<file path="config.mk">
export PLATFORM = ihp-sg13g2
export DESIGN_NAME = ahb_ap_master
export DESIGN_NICKNAME = d
export VERILOG_FILES = /design/src/rtl/jtag_types_pkg.sv /design/src/rtl/ahb_ap_master_addr_gen.sv /design/src/rtl/ahb_ap_master.sv
export SDC_FILE = /design/constraint.sdc
export NUM_CORES = 1
export LEC_CHECK = 0
export BUFFER_PORTS_ARGS = -buffer_cell sg13g2_buf_2
export CORE_ASPECT_RATIO = 0.5
export CORE_MARGIN = 20
export CORE_UTILIZATION = 50
export CTS_BUF_LIST = sg13g2_buf_16
export CTS_CLUSTER_DIAMETER = 80
export DETAILED_ROUTE_END_ITERATION = 16
export PLACE_DENSITY = 0.83
export SETUP_SLACK_MARGIN = 0.02
export SLEW_MARGIN = 30
export SYNTH_ARGS = -nofsm -noshare
export SYNTH_HDL_FRONTEND = slang
export SYNTH_HIERARCHICAL = 1
export SYNTH_SLANG_ARGS = --single-unit
export TNS_END_PERCENT = 1
</file>
<file path="constraint.sdc">
create_clock -name AFT_CLK -period 2.8 [get_ports AFT_CLK]
set_input_delay 0.56 -clock AFT_CLK [delete_from_list [all_inputs] [get_ports AFT_CLK]]
set_output_delay 0.56 -clock AFT_CLK [all_outputs]
set_load 0.03 [all_outputs]
</file>
<file path="src/rtl/jtag_types_pkg.sv">
// Shared AHB and AP-master types for the debug access path.
// Holds bus encodings, master FSM states and the alignment helper.
package jtag_types_pkg;

    typedef enum logic [1:0] {
        HTRANS_IDLE   = 2'b00,
        HTRANS_BUSY   = 2'b01,
        HTRANS_NONSEQ = 2'b10,
        HTRANS_SEQ    = 2'b11
    } ahb_htrans_t;

    typedef enum logic [2:0] {
        SIZE_BYTE  = 3'd0,
        SIZE_HALF  = 3'd1,
        SIZE_WORD  = 3'd2,
        SIZE_DWORD = 3'd3
    } ahb_size_t;

    typedef enum logic [1:0] {
        MST_IDLE,
        MST_ADDR,
        MST_DATA,
        MST_ERR
    } ahb_mst_state_t;

    localparam logic [2:0] HBURST_SINGLE = 3'b000;
    localparam logic       HRESP_OKAY    = 1'b0;
    localparam logic       HRESP_ERROR   = 1'b1;

    function automatic logic is_misaligned(
        input logic [1:0] size,
        input logic [1:0] lsb
    );
        logic r;
        r = 1'b0;
        if (size == 2'd1) r = lsb[0];
        if (size == 2'd2) r = (lsb != 2'b00);
        return r;
    endfunction

endpackage

</file>
<file path="src/rtl/ahb_ap_master_addr_gen.sv">
// Address register for the AP master: load, post-increment and
// alignment check against the address the next transfer will use.
module ahb_addr_gen
    import jtag_types_pkg::*;
#(
    parameter int ADDR_W = 32
) (
    input  logic              clk,
    input  logic              rst,
    input  logic              load,
    input  logic [ADDR_W-1:0] load_addr,
    input  logic              inc_en,
    input  logic [4:0]        inc,
    input  logic [1:0]        chk_size,
    output logic [ADDR_W-1:0] addr,
    output logic [ADDR_W-1:0] eff_addr,
    output logic              misaligned
);

    logic [ADDR_W-1:0] addr_q;

    // A same-cycle load is visible to the transfer it accompanies
    assign eff_addr   = load ? load_addr : addr_q;
    assign misaligned = is_misaligned(chk_size, eff_addr[1:0]);
    assign addr       = addr_q;

    always_ff @(posedge clk or posedge rst) begin
        if (rst) begin
            addr_q <= '0;
        end else if (load) begin
            addr_q <= load_addr;
        end else if (inc_en) begin
            addr_q <= addr_q + ADDR_W'(inc);
        end
    end

endmodule

</file>
<file path="src/rtl/ahb_ap_master.sv">
// AP-to-AHB-Lite master: one SINGLE transfer per AP command.
// Optional HREADY watchdog enabled by defining AHB_AP_TIMEOUT_EN.
module ahb_ap_master
    import jtag_types_pkg::*;
#(
    parameter int ADDR_W         = 32,
    parameter int DATA_W         = 32,
    parameter int TIMEOUT_CYCLES = 256
) (
    input  logic              AFT_CLK,
    input  logic              TRST,
    input  logic              addr_load,
    input  logic [ADDR_W-1:0] addr_in,
    input  logic              xfer_start,
    input  logic              xfer_write,
    input  logic [1:0]        xfer_size,
    input  logic [4:0]        xfer_inc,
    input  logic [DATA_W-1:0] wdata_in,
    input  logic              err_clr,
    output logic              busy,
    output logic [DATA_W-1:0] rdata_out,
    output logic              rdata_valid,
    output logic              err,
    output logic [ADDR_W-1:0] addr_out,
    output logic [ADDR_W-1:0] HADDR,
    output logic [1:0]        HTRANS,
    output logic              HWRITE,
    output logic [2:0]        HSIZE,
    output logic [2:0]        HBURST,
    output logic [DATA_W-1:0] HWDATA,
    input  logic [DATA_W-1:0] HRDATA,
    input  logic              HREADY,
    input  logic              HRESP
);

    ahb_mst_state_t state_q, state_d;

    logic              write_q;
    logic [1:0]        size_q;
    logic [4:0]        inc_q;
    logic [DATA_W-1:0] wdata_q;
    logic [DATA_W-1:0] rdata_q;
    logic              rvalid_q;
    logic              err_q;

    logic              idle;
    logic              accept;
    logic              complete;
    logic              set_err;
    logic              tmo;
    logic              misaligned;
    logic [ADDR_W-1:0] addr_q;
    logic [ADDR_W-1:0] eff_addr;

    assign idle   = (state_q == MST_IDLE);
    assign accept = idle && xfer_start;

    ahb_addr_gen #(.ADDR_W(ADDR_W)) u_addr_gen (
        .clk        (AFT_CLK),
        .rst        (TRST),
        .load       (addr_load && idle),
        .load_addr  (addr_in),
        .inc_en     (complete),
        .inc        (inc_q),
        .chk_size   (xfer_size),
        .addr       (addr_q),
        .eff_addr   (eff_addr),
        .misaligned (misaligned)
    );

`ifdef AHB_AP_TIMEOUT_EN
    localparam int CNT_W = $clog2(TIMEOUT_CYCLES + 1);
    logic [CNT_W-1:0] tmo_cnt;

    always_ff @(posedge AFT_CLK or posedge TRST) begin
        if (TRST) begin
            tmo_cnt <= '0;
        end else if (idle || HREADY || tmo) begin
            tmo_cnt <= '0;
        end else begin
            tmo_cnt <= tmo_cnt + CNT_W'(1);
        end
    end

    // Fires on the TIMEOUT_CYCLES-th consecutive HREADY-low cycle
    assign tmo = !idle && !HREADY &&
                 (tmo_cnt == CNT_W'(TIMEOUT_CYCLES - 1));
`else
    logic unused_tmo_cfg;
    assign unused_tmo_cfg = (TIMEOUT_CYCLES != 0);
    assign tmo = 1'b0;
`endif

    always_ff @(posedge AFT_CLK or posedge TRST) begin
        if (TRST) state_q <= MST_IDLE;
        else      state_q <= state_d;
    end

    always_comb begin
        state_d  = state_q;
        complete = 1'b0;
        set_err  = 1'b0;
        unique case (state_q)
            MST_IDLE: begin
                if (xfer_start) begin
                    if (xfer_size == 2'd3 || misaligned) set_err = 1'b1;
                    else                                 state_d = MST_ADDR;
                end
            end
            MST_ADDR: begin
                if (HREADY) state_d = MST_DATA;
            end
            MST_DATA: begin
                if (HREADY) begin
                    state_d = MST_IDLE;
                    if (HRESP == HRESP_OKAY) complete = 1'b1;
                    else                     set_err  = 1'b1;
                end else if (HRESP == HRESP_ERROR) begin
                    state_d = MST_ERR;
                end
            end
            MST_ERR: begin
                if (HREADY) begin
                    state_d = MST_IDLE;
                    set_err = 1'b1;
                end
            end
            default: state_d = MST_IDLE;
        endcase
        if (tmo) begin
            state_d  = MST_IDLE;
            complete = 1'b0;
            set_err  = 1'b1;
        end
    end

    always_ff @(posedge AFT_CLK or posedge TRST) begin
        if (TRST) begin
            write_q  <= 1'b0;
            size_q   <= 2'd0;
            inc_q    <= 5'd0;
            wdata_q  <= '0;
            rdata_q  <= '0;
            rvalid_q <= 1'b0;
            err_q    <= 1'b0;
        end else begin
            if (accept) begin
                write_q <= xfer_write;
                size_q  <= xfer_size;
                inc_q   <= xfer_inc;
                wdata_q <= wdata_in;
            end
            if (complete && !write_q) rdata_q <= HRDATA;
            rvalid_q <= complete && !write_q;
            // A new error wins over a simultaneous clear
            if (set_err)      err_q <= 1'b1;
            else if (err_clr) err_q <= 1'b0;
        end
    end

    assign busy        = !idle;
    assign rdata_out   = rdata_q;
    assign rdata_valid = rvalid_q;
    assign err         = err_q;
    assign addr_out    = addr_q;

    assign HADDR  = addr_q;
    assign HTRANS = (state_q == MST_ADDR) ? HTRANS_NONSEQ : HTRANS_IDLE;
    assign HWRITE = (state_q == MST_ADDR) && write_q;
    assign HSIZE  = (state_q == MST_ADDR) ? {1'b0, size_q} : 3'd0;
    assign HBURST = HBURST_SINGLE;
    assign HWDATA = wdata_q;

    // eff_addr equals addr_q outside the accept cycle; kept for clarity
    logic unused_eff;
    assign unused_eff = ^eff_addr;

endmodule

</file>
== Yosys cells after proc, flatten, opt, wreduce, memory -nomap -nowiden ==
Index checks and enable logic that the tools add are counted.

* Word-level logic and storage cells: 58
* Latch bits: 0
* Bits of input ports: 111
* Bits in writable memories: 0
* Memories kept: 0
* Register bits after elaboration: 108
* Memory bits (read-only): 0
* Output and inout port bits: 140

* Bitwise gates (word level): 0
* $add $sub $neg: 1
* Muxes and demuxes: 25
* Shift-type cells: 0
* Order comparisons: 0
* Div/mod/pow operators: 0
* Equality and inequality tests: 11
* Multiply operators: 0
* Reductions and logical operators: 12

{| class="wikitable"
|+ Operator list
! kind !! number
|-
| two-way mux 32 bit || 2
|-
| adder 32 x 5 -> 32 bit || 1
|-
| two-way mux 2 bit || 9
|-
| two-way mux 1 bit || 12
|-
| equality test 2 bit, second input constant || 4
|-
| != test 2 bit, second input constant || 4
|-
| case mux 2 bit (4 select lines) || 1
|-
| nonzero test 2 bit || 3
|-
| AND reduction 5 bit || 1
|-
| equality test 2 x 1 -> 1 bit, second input constant || 2
|-
| logical AND 1 bit || 4
|-
| != test 3 bit, second input constant || 1
|-
| case mux 1 bit (3 select lines) || 1
|-
| logical NOT 1 bit || 2
|-
| logical NOT 2 bit || 1
|-
| logical OR 1 bit || 1
|}

== Logic depth before layout (Yosys ltp) ==
Gate-level depths: netlist of run 1.

* Depth after elaboration: 10
* Depth in mapped cells: 10
* Mapped depth without buffers: 9

== By module ==
The synthesis of run 1 kept the hierarchy.

{| class="wikitable"
|+ By module, submodules not included
! module !! times used !! cells an instance !! area each (sq um) !! seq. area each (sq um)
|-
| ahb_ap_master || 1 || 215 || 5,619.2 || 3,723.1
|-
| ahb_addr_gen || 1 || 324 || 4,354.4 || 1,567.6
|}

== Least setup slack after synthesis of run 1 ==
No wires, ideal clock.

* Path kind: input to register
* Start: input HRESP
* End: register u_addr_gen.addr_q[29] (netlist: u_addr_gen/addr[29])
* Cell stages on the path: 8
* Arrival time: 1,666 ps
* Data required time: 2,682 ps
* Setup time: 118 ps
* Path slack: 1,016 ps
* Path buffers: 1
* Cell sequence: or2_2 -> nor2_1 -> nand2_1 -> nor4_1 -> and4_1 -> buf_8 -> nand4_1 -> mux2_1

* Word-level cells in the longest chain between the ends: 4

{| class="wikitable"
|+ Ends and longest elaborated chain
! item !! RTL line !! RTL
|-
| start, declared || ahb_ap_master.sv:33 || <nowiki>input logic HRESP</nowiki>
|-
| two-way mux 1 bit || ahb_ap_master.sv:116 || <nowiki>if (HRESP == HRESP_OKAY) complete = 1'b1;</nowiki>
|-
| two-way mux 1 bit || ahb_ap_master.sv:114 || <nowiki>if (HREADY) begin</nowiki>
|-
| two-way mux 1 bit || ahb_ap_master.sv:103 || <nowiki>unique case (state_q)</nowiki>
|-
| via complete || ahb_ap_master.sv:48 || <nowiki>logic complete;</nowiki>
|-
| nonzero test 2 bit (no line) || n/a ||
|-
| end signal, assigned || ahb_ap_master_addr_gen.sv:31 || <nowiki>addr_q <= load_addr;</nowiki>
|-
| end signal, assigned || ahb_ap_master_addr_gen.sv:33 || <nowiki>addr_q <= addr_q + ADDR_W'(inc);</nowiki>
|-
| end, declared || ahb_ap_master_addr_gen.sv:20 || <nowiki>logic [ADDR_W-1:0] addr_q;</nowiki>
|}

The timed path passes the listed nets, and every way through them passes these cells.
A chain may end at the register's enable or synchronous reset.

== Final worst setup path of run 1 ==
* Start: input HRESP
* End: register u_addr_gen.addr_q[28] (netlist: u_addr_gen/addr[28])

The elaborated chain is that of the path after synthesis.

==> metrics.txt, run 1 <==
CTS H-Tree Depth=4; Initial Util=52.1%; core area=0.0185 sq mm; Pleak=0.477 uW; DP HPWL=19800 microns; row cnt=25; Slowest-stage cell, CP=nor2_1; post-CTS setup buffer count=0; synthesized instance count=503; IO Port Bufs=245; DRT Wirelength=23900 microns; DR vias=4482; Metal2 GRT Util=25.4%; share of cells above drive strength 1=35.4%; Max IR drop VDD=9950 uV; Worst-Margin Slew=0.399 ns; Setup-failing EPs final=0; first-pass GRT wire length=34500 microns; Placed Area=0.0117 sq mm; P&R area growth vs syn=29.6%; slowest stage delay, CP=0.32 ns; P_int=5140 uW; max-fanout violation count=1; RR Startpoint=u_addr_gen/addr[0]; Synth Cell Area=0.00965 sq mm; Critical Path RT=2.88 ns; clock buffer count from CTS=17; Sw Share=33.8%; vias in the first global route=4509; fillers=839; grt Metal3 use=13.3%; crit path launch type=input pin; Final Slew Violations=0; worst-path maximum fanout=8; syn_area_per_cell=19.2 sq um; Max Root-Sink Buffers=2; cts hold-fix bufs=0; Max-Cap Viols=0; critical path, cell by cell=buf_2 -> or2_2 -> nor2_1 -> inv_1 -> nor2_1 -> nand4_1 -> a21oi_1 -> xnor2_1 -> o21ai_1; Achievable Freq=498 MHz; Hold Violations, Final=0; crit path kind=input pin to register; register share of total power=45.7%; drt pass-1 iters=4; Post-route DRC=0; Metal4 usage=0.0266%; RSZ-0062 raised after global routing=no; grt total ovfl=0; chip width=236 microns; CTS tree=built; Die H=138 microns; Ports=251; clk_skew=0.00365 ns; Tapcells=0; endpoint class of the critical path=register; cell family with most CP delay=simple AND/OR/NAND/NOR gates; DIE AREA=0.0327 sq mm; post-route cell area=0.0125 sq mm; nets=866; final core utilization=67.5%; Power Dens Cells=621 mW/mm^2; slew margin rel.=84.1%; Worst Reg-to-Reg Cells=7; total negative slack=0 ns; Buf/Inv on CP=2; warnings from Yosys=4; largest net degree at the start of global routing=17; routed wire length per instance=31.5 microns; hold_sp=rdata_out[2]; arrival time worst endpoint=2.09 ns; critical path's most frequent cell=nor2_1; Initial DRC Count=310; Top Usage Layer GRT=Metal2; initial antenna violation count=0; clock root cell=buf_16; clock power share=16.9%; Via density=5.92; HP Class=register to register; switching power=2620 uW; Crit path depth=9; Cells on Worst Hold Path=1; GRT Util Overall=9.36%; CTS sink cnt=108; number of diodes=0; Tmin final=2.01 ns; Final GP Congestion=0.598; final period utilization=71.8%; combinational cell fraction of total power=37.4%; clock latency on the worst-skew pair=0.21 ns; failing checks=fanout limit; Critical path origin=HRESP; status=finished with violations; antenna-violating nets left=0; Resize count post-CTS=0; clock slew at the register clock pins of the worst setup and hold paths=0.03 ns
[per-stage QoR]
stage / worst slack (ns) / power [uW] / hold slack, ns / instances
CTS: 0.834 / 7810 / 0.317 / 757
global route: 0.675 / 8090 / 0.321 / 757
detailed placement: 0.614 / 6470 / 0.310 / 736
finish: 0.791 / 7770 / 0.313 / 757
global placement: 0.705 / 6400 / 0.308 / 736
floorplan: 0.711 / 5420 / 0.297 / 507
[area by class of cell]
type / count / area (sq um) / area share [%]
clock inverter: 4 / 21.8 / 0.174
tie: 5 / 36.3 / 0.290
sequential: 108 / 5290 / 42.3
timing repair buffer: 289 / 2540 / 20.3
clock buffer: 17 / 771 / 6.17
inverter: 23 / 125 / 1.00
multi-input combinational: 311 / 3710 / 29.7
[power groups by stage]
stage / combinational [uW] / clock [uW] / sequential (uW)
final: 2900 / 1320 / 3550
after global routing: 3090 / 1380 / 3620
after CTS: 2920 / 1330 / 3560
after detailed placement: 2910 / 0 / 3570
after global placement: 2860 / 0 / 3540
after floorplan: 1360 / 0 / 4060
[routing by layer]
| layer | vias to the layer above | wire length, microns |
|---|---|---|
| Metal1 | 2293 | - |
| Metal2 | 2063 | 14000 |
| Metal4 | 0 | 635 |
| Metal3 | 126 | 9280 |
| Metal5 | - | 0 |
[sequential cells by signal, indices dropped and copies added, names as in the netlist]
name,count
u_addr_gen/addr,32
rdata_valid,1
state_q,2
inc_q,5
err,1
size_q,2
rdata_out,32
HWDATA,32
write_q,1
[placed cells by master (no fill, tap or decap), types with 4 or more instances in the layout]
| master | instances |
|---|---|
| and4_1 | 6 |
| or2_1 | 4 |
| xnor2_1 | 22 |
| o21ai_1 | 39 |
| nor2_1 | 21 |
| a22oi_1 | 5 |
| tielo | 5 |
| a21oi_1 | 21 |
| buf_2 | 245 |
| nand3_1 | 12 |
| and2_1 | 12 |
| nor2b_1 | 5 |
| buf_1 | 44 |
| nor4_1 | 5 |
| mux2_1 | 76 |
| buf_16 | 17 |
| inv_1 | 27 |
| dfrbpq_1 | 108 |
| nand4_1 | 19 |
| nor3_1 | 4 |
| nand2_1 | 38 |
[worst paths after layout]
kind	slack, ns	to
min in group asynchronous	0.60	u_addr_gen/addr[4]
setup reg to reg	0.96	u_addr_gen/addr[29]
hold reg to reg	0.31	rdata_out[2]
max in group asynchronous	1.57	rdata_out[25]
hold / removal	0.31	rdata_out[2]
setup / recovery	0.79	u_addr_gen/addr[28]
No activity file was read; power rests on OpenSTA's default activity.
==> inputs of run 2 (changes only) <==
--- a/config.mk
+++ b/config.mk
@@ -5,14 +5,15 @@
 export SDC_FILE = /design/constraint.sdc
 export NUM_CORES = 1
 export LEC_CHECK = 0
+export ABC_AREA = 1
 export BUFFER_PORTS_ARGS = -buffer_cell sg13g2_buf_2
 export CORE_ASPECT_RATIO = 0.5
 export CORE_MARGIN = 20
-export CORE_UTILIZATION = 50
+export CORE_UTILIZATION = 45
 export CTS_BUF_LIST = sg13g2_buf_16
 export CTS_CLUSTER_DIAMETER = 80
 export DETAILED_ROUTE_END_ITERATION = 16
-export PLACE_DENSITY = 0.83
+export PLACE_DENSITY = 0.78
 export SETUP_SLACK_MARGIN = 0.02
 export SLEW_MARGIN = 30
 export SYNTH_ARGS = -nofsm -noshare
==> constraint.sdc (replaced) <==
create_clock -name AFT_CLK -period 1.8 [get_ports AFT_CLK]
set_input_delay 0.36 -clock AFT_CLK [delete_from_list [all_inputs] [get_ports AFT_CLK]]
set_output_delay 0.36 -clock AFT_CLK [all_outputs]
set_load 0.03 [all_outputs]
==> run 2 against run 1 <==
The run ends with fanout limit, setup timing unresolved. Clock power is 61% higher. Sequential share of layout area decreased by 2.5 points. Synthesized cell count is 18% higher. Sequential power rose by 50%. First-iteration DRC count up 7.7%. Setup slack worse by 1.0 ns. Utilization is 2.3 points lower. Register-to-register slack got worse by 1.2 ns. Flip-flop and latch count unchanged. Non-clock buffer count is 80 higher. Wire length grew 8.1%. Area after synthesis increased by 1.4%. Critical path type is now register to register. Critical endpoint is now u_addr_gen/addr[4]. Largest power group unchanged.
==> metrics.txt, run 2 <==
Buf/Inv on CP=17; IO Port Bufs=245; Ports=251; status=finished with violations; placed insts=865; Max-Cap Viols=0; clock slew at the register clock pins of the worst setup and hold paths=0.03 ns; CTS sink cnt=108; commonest non-fill, non-tap cell in the layout=buf_2; core area=0.0204 sq mm; DR vias=5184; Tapcells=0; slowest stage delay, CP=0.19 ns; clock latency on the worst-skew pair=0.22 ns; routed wire length per instance=27.6 microns; Setup-failing EPs final=17; HP Class=register to register; Hold Violations, Final=0; number of diodes=0; Pleak=0.534 uW; crit path kind=register to register; Achievable Freq=493 MHz; chip width=248 microns; failing checks=fanout limit, setup timing; Final Slew Violations=0; clk_skew=0.00447 ns; DRT Wirelength=25800 microns; final core utilization=65.2%; fillers=1043; P&R area growth vs syn=36.3%; Tmin final=2.03 ns; Die H=144 microns; Via density=5.54; CTS H-Tree Depth=4; clock buffer count from CTS=17; RSZ-0062 raised after global routing=yes; Initial Util=47.9%; grt total ovfl=0; Finished Layout Cells=935; GRT Util Overall=9.37%; Worst-Margin Slew=0.282 ns; clock root cell=buf_16; synthesized instance count=593; total negative slack=-2.04 ns; share of cells above drive strength 1=32.3%; antenna-violating nets left=0; first-pass GRT wire length=38600 microns; cts hold-fix bufs=0; Max Root-Sink Buffers=2; Place WS=-0.159 ns; initial antenna violation count=0; nets=1034; Post-route DRC=0; Initial DRC Count=334; row cnt=26; DIE AREA=0.0358 sq mm; DP HPWL=20600 microns; commonest cells after routing, fill and taps aside=buf_2 (261), buf_1 (104), dfrbpq_1 (103); Synth Cell Area=0.00978 sq mm; CTS tree=built; Power Dens Cells=926 mW/mm^2; cell family with most CP delay=buffers and inverters; Slowest-stage cell, CP=dfrbpq_2; worst-path maximum fanout=2; Final GP Congestion=0.541; final worst setup slack=-0.227 ns; final period utilization=113%; critical path's most frequent cell=buf_1; crit path launch type=register; Max IR drop VDD=15100 uV; endpoint class of the critical path=register; max-fanout violation count=1; syn_area_per_cell=16.5 sq um; slew margin rel.=88.7%; vias in the first global route=5184; Critical Path RT=1.89 ns; Min Hold Slack=0.287 ns; arrival time worst endpoint=2.12 ns; drt pass-1 iters=4; largest net degree at the start of global routing=17; warnings from Yosys=4
-- run 2: changes by cell type in the layout (fill, tap and decap cells not counted), moves of 16 or more --
| cell | previous run | this run |
|---|---|---|
| buf_1 | 44 | 104 |
| mux2_1 | 76 | 41 |
| inv_1 | 27 | 94 |
| nand2_1 | 38 | 95 |
| o21ai_1 | 39 | 73 |
| buf_2 | 245 | 261 |
-- run 2: final cells by class --
| type | instances | area (sq um) | share of cell area (%) |
|---|---|---|---|
| tie cells | 5 | 36.3 | 0.272 |
| multi-input cells | 342 | 3500 | 26.2 |
| inverters | 80 | 435 | 3.27 |
| repair buffers | 369 | 3210 | 24.1 |
| flip-flops and latches | 108 | 5300 | 39.8 |
| clock inverters | 14 | 76.2 | 0.572 |
| clock buffers | 17 | 771 | 5.79 |
-- run 2: worst register-to-register path, stage delays in order (launching register included) --
cell      delay [ns]
dfrbpq_2        0.19
nand2_2         0.05
o21ai_1         0.11
buf_1           0.11
nand2_2         0.05
nand2_2         0.04
nand2_2         0.05
buf_1           0.07
buf_1           0.06
buf_1           0.06
buf_1           0.07
buf_1           0.06
buf_2           0.07
buf_1           0.06
buf_1           0.06
buf_1           0.07
buf_1           0.07
buf_2           0.07
buf_1           0.07
buf_1           0.08
buf_1           0.07
buf_1           0.07
buf_1           0.07
nand2_1         0.04
xor2_1          0.11
o21ai_1         0.06
-- run 2: worst paths after layout --
check / startpoint / to / slack (ns) / cells past startpoint
max: inc_q[0] / u_addr_gen/addr[4] / -0.23 / 25
min: rdata_out[0] / rdata_out[0] / 0.29 / 2
max reg2reg: inc_q[0] / u_addr_gen/addr[4] / -0.23 / 25
min reg2reg: rdata_out[0] / rdata_out[0] / 0.29 / 2
max in group asynchronous: TRST / HWDATA[2] / 0.85 / 4
min in group asynchronous: TRST / u_addr_gen/addr[0] / 0.44 / 2
-- run 2: layer usage --
metal	part of all wire (%)	up-vias	GRT usage (%)	routed length (microns)
Metal1	-	2656	-	-
Metal2	63	2365	27.3	16100
Metal3	34	161	11.8	8720
Metal4	3.6	2	0.109	920
Metal5	0.070	-	0	18
-- run 2: timing repair --
action / CTS / global route
endpoints found under the setup margin: 12 / 20
resized for setup: 7 / 15
setup buffers: 40 / 2
pin swaps: 9 / 3
-- run 2: where the power goes --
group	switching, uW	total (uW)	internal, uW
combinational	2960	4880	1920
clock	729	2120	1390
sequential	508	5340	4840
-- run 2: stage by stage --
stage	cell area [sq um]	power, uW
6_report	13300	12300
5_1_grt	13300	12900
4_1_cts	13300	12300
3_5_place_dp	12100	9910
3_3_place_gp	12100	9780
2_1_floorplan	9810	8290
==> inputs of run 3 (changes only) <==
--- a/config.mk
+++ b/config.mk
@@ -5,7 +5,6 @@
 export SDC_FILE = /design/constraint.sdc
 export NUM_CORES = 1
 export LEC_CHECK = 0
-export ABC_AREA = 1
 export BUFFER_PORTS_ARGS = -buffer_cell sg13g2_buf_2
 export CORE_ASPECT_RATIO = 0.5
 export CORE_MARGIN = 20
==> run 3 against run 2 <==
The run ends with fanout limit unresolved. Register-to-register slack gained 0.44 ns. Non-clock buffer count shrank 65. Power shrank 1.8%. Die area shrank 1.1%. Wire length shrank 7.8%. Sequential power grew 2%. Final cell count shrank 17%. Critical path depth shrank 17. Setup slack gained 0.44 ns. Largest cell class unchanged.
==> metrics.txt, run 3 (same netlist as run 1, synthesis figures left out) <==
RR Endpoint=u_addr_gen/addr[19]; initial antenna violation count=0; Sw Share=33.6%; clock root cell=buf_16; Max Root-Sink Buffers=2; max-fanout violation count=1; post-CTS setup buffer count=0; HP Class=input pin to register; grt total ovfl=0; fillers=1029; Via density=5.84; Tapcells=0; GRT Util Overall=8.66%; DR vias=4506; Initial Util=47.4%; failing checks=fanout limit; Hold Violations, Final=0; CTS H-Tree Depth=4; cts hold-fix bufs=0; Critical Path RT=1.89 ns; Final GP Congestion=0.579; final period utilization=88.3%; total negative slack=0 ns; Placed Area=0.0119 sq mm; Metal2 GRT Util=24.6%; CTS tree=built; switching power=4080 uW; first-pass GRT wire length=34300 microns; clock power share=16.9%; vias in the first global route=4553; chip width=247 microns; Tmin final=1.59 ns; routed wire length per instance=30.8 microns; r2r setup slk=0.21 ns; Metal4 usage=0.0258%; post-route cell area=0.0127 sq mm; Initial DRC Count=314; Setup-failing EPs final=0; DIE AREA=0.0355 sq mm; DRT Wirelength=23800 microns; DP HPWL=20000 microns; clock buffer count from CTS=17; Power Dens Cells=958 mW/mm^2; endpoint class of the critical path=register; share of cells above drive strength 1=35.8%; Post-route DRC=0; Achievable Freq=629 MHz; slew margin rel.=85.7%; Max-Cap Viols=0; Resize count post-CTS=0; nets=881; combinational cell fraction of total power=38.0%; Top Usage Layer GRT=Metal2; P&R area growth vs syn=31.2%; Worst-Margin Slew=0.359 ns; arrival time worst endpoint=1.68 ns; clock latency on the worst-skew pair=0.22 ns; commonest cells after routing, fill and taps aside=buf_2 (250), dfrbpq_1 (108), mux2_1 (76); clock slew at the register clock pins of the worst setup and hold paths=0.03 ns; grt Metal3 use=11.8%; Die H=144 microns; number of diodes=0; Ports=251; clk_skew=0.0106 ns; core area=0.0203 sq mm; Max IR drop VDD=9620 uV; status=finished with violations; critical path's most frequent cell=buf_1; largest net degree at the start of global routing=17; slowest stage delay, CP=0.23 ns; Final Slew Violations=0; Pleak=0.575 uW; row cnt=26; P_int=8040 uW; RR Startpoint=state_q[1]; IO Port Bufs=245; commonest non-fill, non-tap cell in the layout=buf_2; worst-path maximum fanout=8; RSZ-0062 raised after global routing=no; drt pass-1 iters=4; antenna-violating nets left=0; critical path, cell by cell=nor2_1 -> and2_1 -> buf_1 -> buf_2 -> buf_1 -> buf_1 -> nand2_1 -> o21ai_1; CTS sink cnt=108; CP endpoint=u_addr_gen/addr[19]; crit path kind=register to register; Critical path origin=state_q[1]; crit path launch type=register; Slowest-stage cell, CP=and2_1; Worst Reg-to-Reg Cells=8; register share of total power=45.1%
==> run 3: cell types whose count changed in the layout (fill, tap and decap cells not counted), sizes merged, moves of 6 or more <==
cell,previous run,this run
a21oi,15,21
a22oi,18,5
and2,0,13
and4,0,6
buf,386,321
inv,94,27
mux2,41,79
nand2,100,38
nand2b,8,2
nand4,5,19
o21ai,73,39
xnor2,11,22
==> run 3: per-layer routing <==
metal,wire (microns),share of wire [%]
Metal5,0,0
Metal4,785,3.3
Metal3,8820,37
Metal2,14200,60
==> run 3: worst min-delay path by stage <==
stage | start | end | slack (ns) | cells after the start
floorplan | inc_q[4] | inc_q[4] | 0.30 | 1
global placement | rdata_out[10] | rdata_out[10] | 0.31 | 1
detailed placement | rdata_out[5] | rdata_out[5] | 0.31 | 1
CTS | addr_in[17] | u_addr_gen/addr[17] | 0.29 | 3
global route | addr_in[6] | u_addr_gen/addr[6] | 0.30 | 3
finish | addr_in[22] | u_addr_gen/addr[22] | 0.31 | 3
==> run 3: stage by stage <==
step           total power, uW  setup slack [ns]  util (%)  hold slack (ns)  cells
4_1_cts                  12200             0.228      62.2            0.289    772
5_1_grt                  12600            0.0426      62.2            0.302    772
3_3_place_gp             10000             0.163      58.3            0.308    751
2_1_floorplan             8420             0.216         -            0.297    507
6_report                 12100             0.211      62.2            0.309    772
3_5_place_dp             10100            0.0991      58.3            0.310    751
==> run 3: critical path, delay by kind of cell, from the launching register on <==
family          cells  cell delay (ns)
simple gates        3             0.47
compound gates      1             0.05
flops               1             0.20
buf+inv             4             0.74
==> run 3: power by group through the flow <==
stage / combinational, uW / clock (uW) / sequential (uW)
2_1_floorplan: 2110 / 0 / 6310
3_3_place_gp: 4540 / 0 / 5480
3_5_place_dp: 4600 / 0 / 5510
4_1_cts: 4620 / 2080 / 5490
5_1_grt: 4890 / 2150 / 5600
6_report: 4600 / 2040 / 5470
==> run 3: area by class of cell <==
cell class / count / area [sq um] / area share, %
Clock buffer: 17 / 771 / 6.09
Clock inverter: 4 / 21.8 / 0.172
Inverter: 23 / 127 / 1.00
Multi-Input combinational cell: 311 / 3710 / 29.4
Sequential cell: 108 / 5290 / 41.8
Tie cell: 5 / 36.3 / 0.287
Timing Repair Buffer: 304 / 2690 / 21.3
